<file path="config.mk">
export PLATFORM = ihp-sg13g2
export DESIGN_NAME = fnd_scan_controller
export DESIGN_NICKNAME = d
export VERILOG_FILES = /design/src/rtl/fnd_scan_controller_pkg.sv /design/src/rtl/fnd_scan_controller_bin4_to_bcd.sv /design/src/rtl/fnd_scan_controller.sv
export SDC_FILE = /design/constraint.sdc
export NUM_CORES = 1
export LEC_CHECK = 0
export ABC_AREA = 1
export BUFFER_PORTS_ARGS = -buffer_cell sg13g2_buf_2
export CORE_ASPECT_RATIO = 0.7
export CORE_UTILIZATION = 32
export DETAILED_ROUTE_END_ITERATION = 10
export SYNTH_ARGS = -nofsm -noshare
export SYNTH_HDL_FRONTEND = slang
export SYNTH_HIERARCHICAL = 1
export SYNTH_SLANG_ARGS = --single-unit
</file>
<file path="constraint.sdc">
create_clock -name clk -period 1.9 [get_ports clk]
set_input_delay 0.38 -clock clk [delete_from_list [all_inputs] [get_ports clk]]
set_output_delay 0.38 -clock clk [all_outputs]
set_load 0.01 [all_outputs]
</file>
<file path="src/rtl/fnd_scan_controller_pkg.sv">
// fnd_scan_controller_pkg: shared constants, segment table and scan state encoding
package fnd_scan_controller_pkg;
  localparam logic [6:0] SEG_BLANK = 7'h00;
  localparam logic [3:0] COM_OFF = 4'b1111;
  localparam logic [6:0] SEG_LUT [10] = '{7'h3F, 7'h06, 7'h5B, 7'h4F, 7'h66,
                                          7'h6D, 7'h7D, 7'h07, 7'h7F, 7'h6F};
  typedef enum logic {S_SHOW, S_GUARD} state_t;
endpackage

</file>
<file path="src/rtl/fnd_scan_controller_bin4_to_bcd.sv">
// bin4_to_bcd: splits a 4-bit binary value into tens/ones decimal digits
module bin4_to_bcd (
  input  logic [3:0] v,
  output logic [3:0] tens,
  output logic [3:0] ones
);
  always_comb begin
    tens = (v > 4'd9) ? 4'd1 : 4'd0;
    ones = (v > 4'd9) ? v - 4'd10 : v;
  end
endmodule

</file>
<file path="src/rtl/fnd_scan_controller.sv">
// fnd_scan_controller: 4-digit multiplexed 7-segment driver showing two values as "AA BB"
module fnd_scan_controller
  import fnd_scan_controller_pkg::*;
#(
  parameter int SCAN_DIV  = 50000,
  parameter int GUARD_CYC = 500,
  parameter bit BLANK_LZ  = 1'b1
) (
  input  logic       clk,
  input  logic       rst,
  input  logic       en,
  input  logic       load_valid,
  output logic       load_ready,
  input  logic [3:0] val_a,
  input  logic [3:0] val_b,
  output logic [3:0] com,
  output logic [6:0] seg,
  output logic       frame_done
);
  localparam int CW = (SCAN_DIV > 1) ? $clog2(SCAN_DIV) : 1;
  localparam logic [CW-1:0] LAST = CW'(SCAN_DIV - 1);
  localparam logic [CW-1:0] SHOW_END = CW'(SCAN_DIV - GUARD_CYC);
  state_t state, state_nx;
  logic [CW-1:0] cnt, cnt_nx;
  logic [1:0] idx, idx_nx;
  logic [3:0] disp_a, disp_b, pend_a, pend_b;
  logic pend_flag, slot_end, accept, blank;
  logic [3:0] tens_a, ones_a, tens_b, ones_b, digit, com_nx;
  logic [6:0] seg_nx;
  bin4_to_bcd u_bcd_a (.v(disp_a), .tens(tens_a), .ones(ones_a));
  bin4_to_bcd u_bcd_b (.v(disp_b), .tens(tens_b), .ones(ones_b));
  assign slot_end = cnt == LAST;
  assign frame_done = en & slot_end & (idx == 2'd3);
  assign load_ready = ~pend_flag;
  assign accept = load_valid & ~pend_flag;
  always_comb begin
    cnt_nx = en ? (slot_end ? '0 : cnt + 1'b1) : '0;
    idx_nx = en ? idx + {1'b0, slot_end} : 2'd0;
    state_nx = (cnt_nx < SHOW_END) ? S_SHOW : S_GUARD;
    digit = (idx == 2'd3) ? tens_a : (idx == 2'd2) ? ones_a : (idx == 2'd1) ? tens_b : ones_b;
    // odd slots carry tens digits, the only ones eligible for blanking
    blank = BLANK_LZ & idx[0] & (digit == 4'd0);
    com_nx = (en && state == S_SHOW) ? ~(4'b0001 << idx) : COM_OFF;
    seg_nx = (en && state == S_SHOW && !blank) ? SEG_LUT[digit] : SEG_BLANK;
  end
  always_ff @(posedge clk or posedge rst)
    if (rst) begin
      cnt   <= '0;
      idx   <= 2'd0;
      state <= S_SHOW;
    end else begin
      cnt   <= cnt_nx;
      idx   <= idx_nx;
      state <= state_nx;
    end
  always_ff @(posedge clk or posedge rst)
    if (rst) begin
      disp_a    <= 4'd0;
      disp_b    <= 4'd0;
      pend_a    <= 4'd0;
      pend_b    <= 4'd0;
      pend_flag <= 1'b0;
      com       <= COM_OFF;
      seg       <= SEG_BLANK;
    end else begin
      com <= com_nx;
      seg <= seg_nx;
      if (frame_done && pend_flag) begin
        disp_a    <= pend_a;
        disp_b    <= pend_b;
        pend_flag <= 1'b0;
      end else if (accept) begin
        pend_a    <= val_a;
        pend_b    <= val_b;
        pend_flag <= 1'b1;
      end
    end
endmodule

</file>
Word level (Yosys, flattened, before mapping)
Memories as Yosys holds them, arrays and structs flattened.
Cells that the tools add are included.
- word-level logic and storage cells: 57
- flip-flop bits (word level): 47
- output and inout port bits: 13
- input bits: 12
- memories: 1
- bits in read-only memories: 112
- shift-type cells: 1
- equality and inequality tests: 4
- add/subtract/negate cells: 4
- order comparisons: 4
- muxes and demuxes: 17
- bitwise logic cells: 9
- reduce and logical (&&, ||, !) cells: 7
- memories (memory ; depth ; bits a word ; rd ports ; clocked after memory_dff ; wr ports ; line ; source):
    (no name shown) ; 16 ; 7 ; 1 ; 0 ; 0 ; fnd_scan_controller.sv:44 ; seg_nx = (en && state == S_SHOW && !blank) ? SEG_LUT[digit] : SEG_BLANK;
- operators by type and width (kind ; number):
    two-way mux 16 bit ; 2
    two-way mux 4 bit ; 6
    two-way mux 7 bit ; 3
    adder 16 x 1 -> 16 bit (second input constant) ; 1
    == test 16 bit (second input constant) ; 1
    less-than comparator 16 bit (second input constant) ; 1
    greater-than comparator 4 bit (second input constant) ; 2
    subtractor 4 bit (second input constant) ; 2
    >= comparator 5 bit (second input constant) ; 1
    two-way mux 1 bit ; 5
    NOT 4 -> 5 bit ; 1
    AND 1 bit ; 4
    == test 2 bit (second input constant) ; 2
    logical NOT 4 bit ; 1
    NOT 4 bit ; 1
    left shift 1 x 2 -> 4 bit (first input constant) ; 1
    logical AND 1 bit ; 3
    NOT 1 bit ; 3
    adder 2 x 1 -> 2 bit ; 1
    == test 2 x 1 -> 1 bit (second input constant) ; 1
    two-way mux 2 bit ; 1
    AND reduction 2 bit ; 1
    nonzero test 2 bit ; 1
    logical NOT 1 bit ; 1

Logic depth before layout (Yosys ltp)
Gate-level depths: netlist of run 1.
- depth after elaboration: 10
- gate-level depth with buffers: 13

Hierarchy
The synthesis of run 1 kept the hierarchy.
- modules (own cells, without submodules) (module ; instances ; cells each ; seq. area each (µm²) ; area an instance (µm²)):
    fnd_scan_controller ; 1 ; 263 ; 2302.5 ; 4038.8
    bin4_to_bcd ; 2 ; 14 ; 0.0 ; 107.0

Worst setup path before layout of run 1
OpenSTA, ideal clock, no wires.
- path type: register to register
- from: register cnt[0]
- to: register state
- library setup time: 0.118 ns
- path buffers: 0
- required time: 1.782 ns
- slack: 0.611 ns
- cell stages (with the launch flop): 12
- arrival time: 1.171 ns
- cells stage by stage: dfrbpq_1 nand3_1 nor3_2 nand4_1 nor3_2 nand3_1 inv_1 nand3_1 nand2_1 nand2_2 nor2_2 nor2b_2
- longest elaborated chain between the ends: 5
- elaborated cells on any way between the ends: 6
- those cells by class: 1 x add/sub; 1 x order compare; 1 x eq/ne; 3 x mux
- RTL lines (what ; line ; source):
    start, declared ; fnd_scan_controller.sv:24 ; logic [CW-1:0] cnt, cnt_nx;
    start signal, assigned ; fnd_scan_controller.sv:52 ; cnt <= cnt_nx;
    adder 16 x 1 -> 16 bit or == test 16 bit (tied branches) ; fnd_scan_controller.sv:37, fnd_scan_controller.sv:32 ;
    two-way mux 16 bit * (2 in series) ; fnd_scan_controller.sv:37 ; cnt_nx = en ? (slot_end ? '0 : cnt + 1'b1) : '0;
    less-than comparator 16 bit * ; fnd_scan_controller.sv:39 ; state_nx = (cnt_nx < SHOW_END) ? S_SHOW : S_GUARD;
    two-way mux 1 bit * ; fnd_scan_controller.sv:39 ;
    named net state_nx ; fnd_scan_controller.sv:23 ; state_t state, state_nx;
    end signal, assigned ; fnd_scan_controller.sv:54 ; state <= state_nx;
    end, declared ; fnd_scan_controller.sv:23 ;
Mark *: on every way through the listed nets, which the timed path passes. The rest lies on a longest branch.
A chain may end at the register's enable or synchronous reset.

Final worst setup path of run 1
- from: register cnt[10]
- to: output frame_done
- longest elaborated chain between the ends: 3
- RTL lines (what ; line ; source):
    == test 16 bit ; fnd_scan_controller.sv:32 ; assign slot_end = cnt == LAST;
    AND 1 bit (2 in series) ; fnd_scan_controller.sv:33 ; assign frame_done = en & slot_end & (idx == 2'd3);
    end, declared ; fnd_scan_controller.sv:18 ; output logic frame_done
Every way passes these cells.

==> results of run 1 <==
[cells in the mapped netlist, drive strengths merged]
master,count,area [um2]
nand2b,6,54.43
nor2b,7,67.13
mux2,4,72.58
nor3,16,174.2
inv,57,317.5
a21oi,26,235.9
tielo,2,14.52
nand4,5,54.43
buf,12,90.72
xor2,1,14.52
nor4,1,10.89
nand3,17,154.2
nor2,37,272.2
o21ai,9,81.65
a21o,1,12.70
a22oi,1,10.85
nand2,41,301.2
or2,1,10.89
dfrbpq,47,2302
[worst max-delay path: cells and delay by family, from the launching register on]
| kind | cells | cell delay [ps] |
|---|---|---|
| flip-flops | 1 | 200 |
| buffers and inverters | 3 | 240 |
| AND/OR/NAND/NOR | 5 | 600 |
[area by class of cell]
cell class / instances / area (um2)
clock buffer: 9 / 130.6
clock inverter: 1 / 5.443
fill: 863 / 8334
inverter: 57 / 317.5
multi-input combinational: 173 / 1528
sequential: 47 / 2302
tie: 6 / 43.55
timing repair buffer: 36 / 312.1
[cells in the final DEF, fill, tap and decap left out]
cell and count:
inv_1 54, dfrbpq_1 47, nand2_1 40, nor2_1 36, a21oi_1 26, buf_2 24, nand3_1 17, nor3_1 12
buf_1 11, buf_4 10, o21ai_1 9, nand2b_1 6, nor2b_1 6, tielo 6, nand4_1 5, nor3_2 4
mux2_1 4, inv_2 4, nand2_2 1, a22oi_1 1, nor4_1 1, a21o_1 1, xor2_1 1, or2_2 1
nor2_2 1, nor2b_2 1
[power by group]
| part | switching [W] | internal (W) |
|---|---|---|
| combinational | 0.0000527 | 0.0000366 |
| clock | 0.000201 | 0.000175 |
| sequential | 0.0000150 | 0.00141 |
[routing by layer]
| metal | share of wire, % | GRT usage (%) | vias up | wire length, um |
|---|---|---|---|---|
| Metal1 | - | - | 1016 | - |
| Metal2 | 46 | 8.574 | 776 | 2900 |
| Metal3 | 53 | 7.710 | 13 | 3294 |
| Metal4 | 0.74 | 0 | 0 | 46 |
| Metal5 | 0 | 0 | - | 0 |
[worst max-delay path by stage]
stage | start | to | slack [ps]
final | cnt[10] | frame_done | 240
after global placement | cnt[2] | state | 410
after floorplan | rst | cnt[0] | 490
after detailed placement | cnt[0] | disp_a[2] | 380
after CTS | cnt[10] | frame_done | 220
after global routing | cnt[10] | frame_done | 60
[logic make-up (layout without fill, tap and decap cells)]
group	Yosys count	in the layout	synth area share (%)
AO/OA/AOI/OAI	37	37	8.020
XOR/XNOR	1	1	0.3413
buffers and inverters	69	103	9.599
flip-flops	47	47	54.14
multiplexers	4	4	1.706
other	2	6	0.3413
AND/OR/NAND/NOR	131	131	25.85
[flip-flops by register name, summed over array words and instances, names as in the netlist]
name	count
cnt	16
seg	7
com	4
disp_a	4
disp_b	4
pend_a	4
pend_b	4
idx	2
pend_flag	1
state	1
[stage by stage]
stage,setup slack [ps],total power [W],instances
floorplan,491.0,0.001497,295
global placement,409.0,0.001532,319
detailed placement,379.6,0.001536,319
CTS,220.9,0.001912,329
global route,56.72,0.001961,329
finish,240.1,0.001891,329
==> out/summary.txt, run 1 <==
outcome - finished, final reports clean
max incr delay on CP - 200 ps
R2R Path End - cnt[15]
antenna violations before repair - 0
hpwl dp - 4.977 mm
Sink Count - 47
Yosys cell types - 25
Worst Skew - 4.211 ps
worst hold path depth - 1
CP cell instances - inv_1 > nand2_1 > nor3_1 > nand3_1 > nor2_1 > inv_1 > nor3_1 > buf_2
Worst Hold Class - reg2reg
n_taps - 0
pwr/cell area - 407.5 nW/um2
Peak VDD IR - 0.003156 V
setup TNS - 0 ps
DRC - 0
endpoint class of the critical path - primary output
Hold Vio Cnt, Final - 0
max-fanout violation count - 0
CTS max path bufs - 2
total I/O pin count - 25
worst-path maximum fanout - 4
hold_sp - cnt[0]
mean area per synthesized cell - 14.61 um2
final WL - 6.241 mm
cells on worst reg2reg path - 10
Slew Limit Fails - 0
drt wl/cell - 18.97 um
Total Routing Usage GR - 4.066%
htree depth - 3
Hold Path End - cnt[0]
Num CTS Buffers - 9
gpl congestion - 0.4856
Starting Density - 32.78%
core footprint - 12970 um2
post-CTS resize count - 0
CTS tree - built
max cap viols - 0
clk slew on worst S/H paths - 40 ps
vias - 1805
Setup Buffers After CTS - 0
post-route cell area - 4639 um2
Required @ worst endpoint - 1520 ps
DRT Pass-1 Iters - 4
largest net degree at the start of global routing - 9
violation count after the first detailed-routing iteration - 58
final setup violation count - 0
Slew @ Worst Pin - 240.6 ps
fmax - 0.6024 GHz
Critical Path AT - 1280 ps
Reg-to-Reg Start - cnt[0]
Port Buffers - 24
Layout Nets - 342
CTS root buf - buf_4
mapped cell area - 4253 um2
# rows - 25
Die H - 131.5 um
R2R Setup Slk - 370 ps
Worst-Skew Late Latency - 230 ps
sequential fraction of the synthesis area - 54.14%
global-route wire length before repair - 10.55 mm
Routed Antenna Nets - 0
Max-slew headroom - 90.40%
Vias/cell - 5.486
global route overflow - 0
crit share post-route - 87.37%
crit path kind - reg2out
Layout area overhead - 9.087%
Period minus WS final - 1660 ps
number of synthesized register bits - 47
crit start category - register
placed inst area - 4503 um2
RSZ-0062 raised after global routing - no
die area - 22710 um2
Leak Pwr - 532.3 nW
vias in the first global route - 1890
share of cells above drive strength 1 - 13.98%
Slowest cell on crit path - dfrbpq_1
cts hold-fix bufs - 0
Post-Syn Instances - 291
final hold slack - 291.1 ps
warnings from Yosys - 5
Core Util, Final - 35.76%
Chip Width - 172.8 um
Diodes inserted - 0
Note: power is estimated with default switching activity, not from simulation.
==> run 2, diff against run 1 <==
GPL_TIMING_DRIVEN = 0   (was unset)
==> run 2 against run 1 <==
  * Sequential power about the same
  * First-iteration DRC count up 12%
  * Wire length up 4.6%
  * Critical path type unchanged
  * Highest routed layer unchanged
==> out/summary.txt, run 2 (synthesized netlist as in run 1, its figures left out) <==
fmax - 0.5922 GHz
Worst Hold Class - reg2reg
pwr/cell area - 400.4 nW/um2
RSZ-0062 raised after global routing - no
worst path bufs/invs - 3
setup TNS - 0 ps
global-route wire length before repair - 10.86 mm
max incr delay on CP - 210 ps
Max-slew headroom - 89.12%
share of cells above drive strength 1 - 14.08%
worst-path maximum fanout - 4
Die H - 131.5 um
Total Routing Usage GR - 4.119%
Slew Limit Fails - 0
Diodes inserted - 0
CP top delay family - simple AND/OR/NAND/NOR gates
CTS tree - built
Final WS setup - 211.3 ps
# rows - 25
Hold Vio Cnt, Final - 0
clk slew on worst S/H paths - 50 ps
switch share - 14.25%
Peak VDD IR - 0.003056 V
hpwl dp - 5.159 mm
drt wl/cell - 19.14 um
Required @ worst endpoint - 1520 ps
dpl cells - 331
endpoint class of the critical path - primary output
Starting Density - 32.78%
die area - 22710 um2
outcome - finished, final reports clean
max-fanout violation count - 0
CTS max path bufs - 2
max reg flops - 16
Worst-Skew Late Latency - 230 ps
Slew @ Worst Pin - 272.7 ps
core footprint - 12970 um2
internal power - 0.001623 W
Num CTS Buffers - 9
Flop pwr share - 75.2%
Clk pwr share - 19.9%
CP cell instances - inv_1 > nand2_1 > nor3_1 > nand3_1 > nor2_1 > inv_1 > nor3_1 > buf_2
vias in the first global route - 1950
highest routed layer - Metal4
global route overflow - 0
largest net degree at the start of global routing - 9
final setup violation count - 0
logic gate share of total power - 4.9%
Sink Count - 47
Period minus WS final - 1689 ps
max cap viols - 0
Worst Skew - 4.607 ps
final WL - 6.527 mm
post-route cell area - 4730 um2
most common cell after layout, fill and taps aside - inv_1
hold_sp - cnt[0]
crit share post-route - 88.88%
largest reg by FF count - cnt
vias - 1850
Reg-to-Reg Start - cnt[10]
CTS root buf - buf_4
Chip Width - 172.8 um
Slowest cell on crit path - dfrbpq_1
crit start category - register
gpl congestion - 0.4850
Metal2 Wirelength - 3.042 mm
total I/O pin count - 25
Layout Nets - 354
n_taps - 0
placed inst area - 4587 um2
htree depth - 3
most frequent cells in the layout - inv_1 (54), dfrbpq_1 (47), nand2_1 (40)
Critical Path AT - 1310 ps
antenna violations before repair - 0
violation count after the first detailed-routing iteration - 65
Place WS - 271.7 ps
Metal3 routed WL - 3.423 mm
largest registers - cnt (16), seg (7)
Post-Layout Cell Count - 341
Vias/cell - 5.425
Layout area overhead - 11.22%
WL Metal4 - 62 um
DRC - 0
DRT Pass-1 Iters - 4
crit path kind - reg2out
total design power - 0.001894 W
Routed Antenna Nets - 0
Sw Pwr - 0.0002699 W
CP Launch Point - cnt[10]
Port Buffers - 24
Leak Pwr - 530.1 nW
[run 2: final timing paths]
path                       slack [ps]          to  cells past startpoint
min in group asynchronous         520      idx[1]                      3
max reg2reg                       300   disp_a[2]                      9
max in group asynchronous         860   disp_a[0]                      5
min                               290      cnt[0]                      1
max                               210  frame_done                      8
min reg2reg                       290      cnt[0]                      1
[run 2: worst register-to-register path, delay by kind of cell, from the launching register on]
family	cells	stage delay (ps)
buffers and inverters	3	330
flip-flops	1	210
AO/OA/AOI/OAI	1	110
AND/OR/NAND/NOR	5	820
[run 2: cell type report]
| type | instances | area, um2 |
|---|---|---|
| Buffer | 12 | 90.72 |
| Tie cell | 6 | 43.55 |
| Fill cell | 844 | 8243 |
| Clock inverter | 1 | 5.443 |
| Sequential cell | 47 | 2302 |
| Timing Repair Buffer | 36 | 304.8 |
| Multi-Input combinational cell | 173 | 1535 |
| Inverter | 57 | 317.5 |
| Clock buffer | 9 | 130.6 |
[run 2: per-layer routing]
metal   GRT usage (%)  vias to the layer above
Metal4              0                        0
Metal3          7.883                       20
Metal2          8.593                      796
Metal1              -                     1034
Metal5              0                        -
[run 2: what timing repair did]
item | CTS | global route
endpoints found under the setup margin | 0 | 1
gates resized for setup | 0 | 1
hold endpoints to repair | 0 | 0
setup buffers | 0 | 0
hold buffers | 0 | 0
[run 2: per-stage QoR]
step	hold WS, ps	util, %
after floorplan	258.7	-
after CTS	292.8	36.41
after global placement	276.7	34.69
final	290.5	36.46
after global routing	304.2	36.46
after detailed placement	278.3	35.36
[run 2: power by group through the flow]
stage	Combinational [W]	Clock (W)	Sequential, W
6_report	0.0000932	0.000377	0.00142
3_3_place_gp	0.0000886	0	0.00144
4_1_cts	0.0000952	0.000392	0.00142
5_1_grt	0.000106	0.000428	0.00143
2_1_floorplan	0.0000585	0	0.00144
3_5_place_dp	0.0000949	0	0.00144
==> run 3, diff against run 2 <==
CORE_UTILIZATION = 40   (was 32)
==> run 3 against run 2 <==
  * Combinational power up 2%
  * Via count down 0.27%
  * Power up 0.49%
  * Sequential cell count unchanged
  * First-iteration DRC count up 60%
  * Worst setup slack worse by 10 ps
  * Core utilization up 9.8 points
  * Hold slack better by 0.96 ps
  * Cell area down 0.15%
  * Critical path type unchanged
  * Critical endpoint unchanged
==> out/summary.txt, run 3 (synthesized netlist as in run 1, its figures left out) <==
CP top delay family - simple AND/OR/NAND/NOR gates
CTS root buf - buf_4
crit share post-route - 89.42%
total I/O pin count - 25
Worst Hold Class - reg2reg
pwr/cell area - 403.0 nW/um2
Num CTS Buffers - 9
max reg flops - 16
endpoint class of the critical path - primary output
CTS max path bufs - 2
largest reg by FF count - cnt
n_taps - 0
RSZ-0062 raised after global routing - no
internal power - 0.001623 W
Leak Pwr - 357.9 nW
share of cells above drive strength 1 - 14.12%
# rows - 22
worst-path maximum fanout - 5
final-layout fill cell count - 633
hold_sp - disp_a[0]
outcome - finished, final reports clean
die area - 19190 um2
worst path bufs/invs - 2
most frequent cells in the layout - inv_1 (54), dfrbpq_1 (47), nand2_1 (40)
Clk pwr share - 20.2%
CP cell instances - nand2_1 > nor3_2 > nand3_1 > nor2_1 > inv_1 > nor3_1 > buf_2
Layout area overhead - 11.05%
most common cell after layout, fill and taps aside - inv_1
DRC - 0
core footprint - 10220 um2
register area - 2302 um2
WL Metal4 - 25 um
antenna violations before repair - 0
Chip Width - 158.2 um
R2R Path End - disp_b[1]
switch share - 14.71%
Worst Skew - 9.856 ps
Diodes inserted - 0
max incr delay on CP - 220 ps
Setup Buffers After CTS - 0
Sink Count - 47
Routed Antenna Nets - 0
Die H - 121.3 um
max-fanout violation count - 0
Slew @ Worst Pin - 273.5 ps
crit path kind - reg2out
final setup violation count - 0
logic gate share of total power - 5.0%
post-route cell area - 4723 um2
Flop pwr share - 74.8%
R2R Setup Slk - 290 ps
Metal2 Wirelength - 3.144 mm
fmax - 0.5886 GHz
global route overflow - 0
Max-slew headroom - 89.09%
Slowest cell on crit path - dfrbpq_1
drt wl/cell - 19.72 um
Post-Layout Cell Count - 340
Reg-to-Reg Start - cnt[0]
Hold Vio Cnt, Final - 0
Sw Pwr - 0.0002800 W
Required @ worst endpoint - 1520 ps
setup TNS - 0 ps
hpwl dp - 5.227 mm
Total Routing Usage GR - 5.154%
Slew Limit Fails - 0
Layout Nets - 353
gpl congestion - 0.4755
CTS tree - built
clk slew on worst S/H paths - 40 ps
final WL - 6.704 mm
Period minus WS final - 1699 ps
area of the multi-input gates - 1535 um2
Hold Path End - disp_a[0]
htree depth - 3
DRT Pass-1 Iters - 4
vias - 1845
global-route wire length before repair - 10.96 mm
dpl cells - 330
Starting Density - 41.62%
Vias/cell - 5.426
worst hold path depth - 2
Port Buffers - 24
Crit path depth - 7
Worst-Skew Late Latency - 240 ps
crit start category - register
largest registers - cnt (16), seg (7)
placed inst area - 4580 um2
Metal3 routed WL - 3.535 mm
Critical Path AT - 1320 ps
post-CTS resize count - 0
max cap viols - 0
largest net degree at the start of global routing - 9
cells on worst reg2reg path - 8
vias in the first global route - 1988
cts hold-fix bufs - 0
Peak VDD IR - 0.002273 V
violation count after the first detailed-routing iteration - 104
[run 3: routing by layer]
layer	up-vias	GRT usage [%]	part of all wire (%)
Metal3	11	9.623	53
Metal4	0	0.02423	0.37
Metal1	1038	-	-
Metal5	-	0	0
Metal2	796	11.10	47
[run 3: worst max-delay path by stage]
| stage | startpoint | end | slack, ps |
|---|---|---|---|
| floorplan | rst | cnt[0] | 490 |
| global placement | rst | seg[3] | 100 |
| detailed placement | cnt[0] | disp_b[1] | 270 |
| CTS | cnt[0] | frame_done | 200 |
| global route | cnt[0] | frame_done | 90 |
| finish | cnt[0] | frame_done | 200 |
[run 3: power by group through the flow]
stage	Combinational, W	Sequential [W]	Clock [W]
after floorplan	0.0000585	0.00144	0
after global placement	0.0000885	0.00144	0
after detailed placement	0.0000970	0.00144	0
after CTS	0.0000972	0.00142	0.000398
after global routing	0.000109	0.00143	0.000430
final	0.0000952	0.00142	0.000384
[run 3: cell type report]
class                   count  area share [%]
multi-input cells         173           32.50
inverters                  57           6.723
flip-flops and latches     47           48.75
repair buffers             35           6.300
tie cells                   6          0.9220
clock inverters             1          0.1153
plain buffers              12           1.921
clock buffers               9           2.766
[run 3: tightest hold or removal path: stages (launching register included)]
cell and delay, ps:
dfrbpq_1 180, nand2_1 40, o21ai_1 40
[run 3: metrics by stage]
step / total power, W / worst slack [ps] / util, % / hold slack (ps)
2_1_floorplan: 0.001497 / 491.0 / - / 258.7
3_3_place_gp: 0.001531 / 103.3 / 44.03 / 276.9
3_5_place_dp: 0.001538 / 265.6 / 44.82 / 281.5
4_1_cts: 0.001919 / 200.1 / 46.15 / 296.2
5_1_grt: 0.001966 / 87.57 / 46.22 / 305.5
6_report: 0.001903 / 200.9 / 46.22 / 291.5
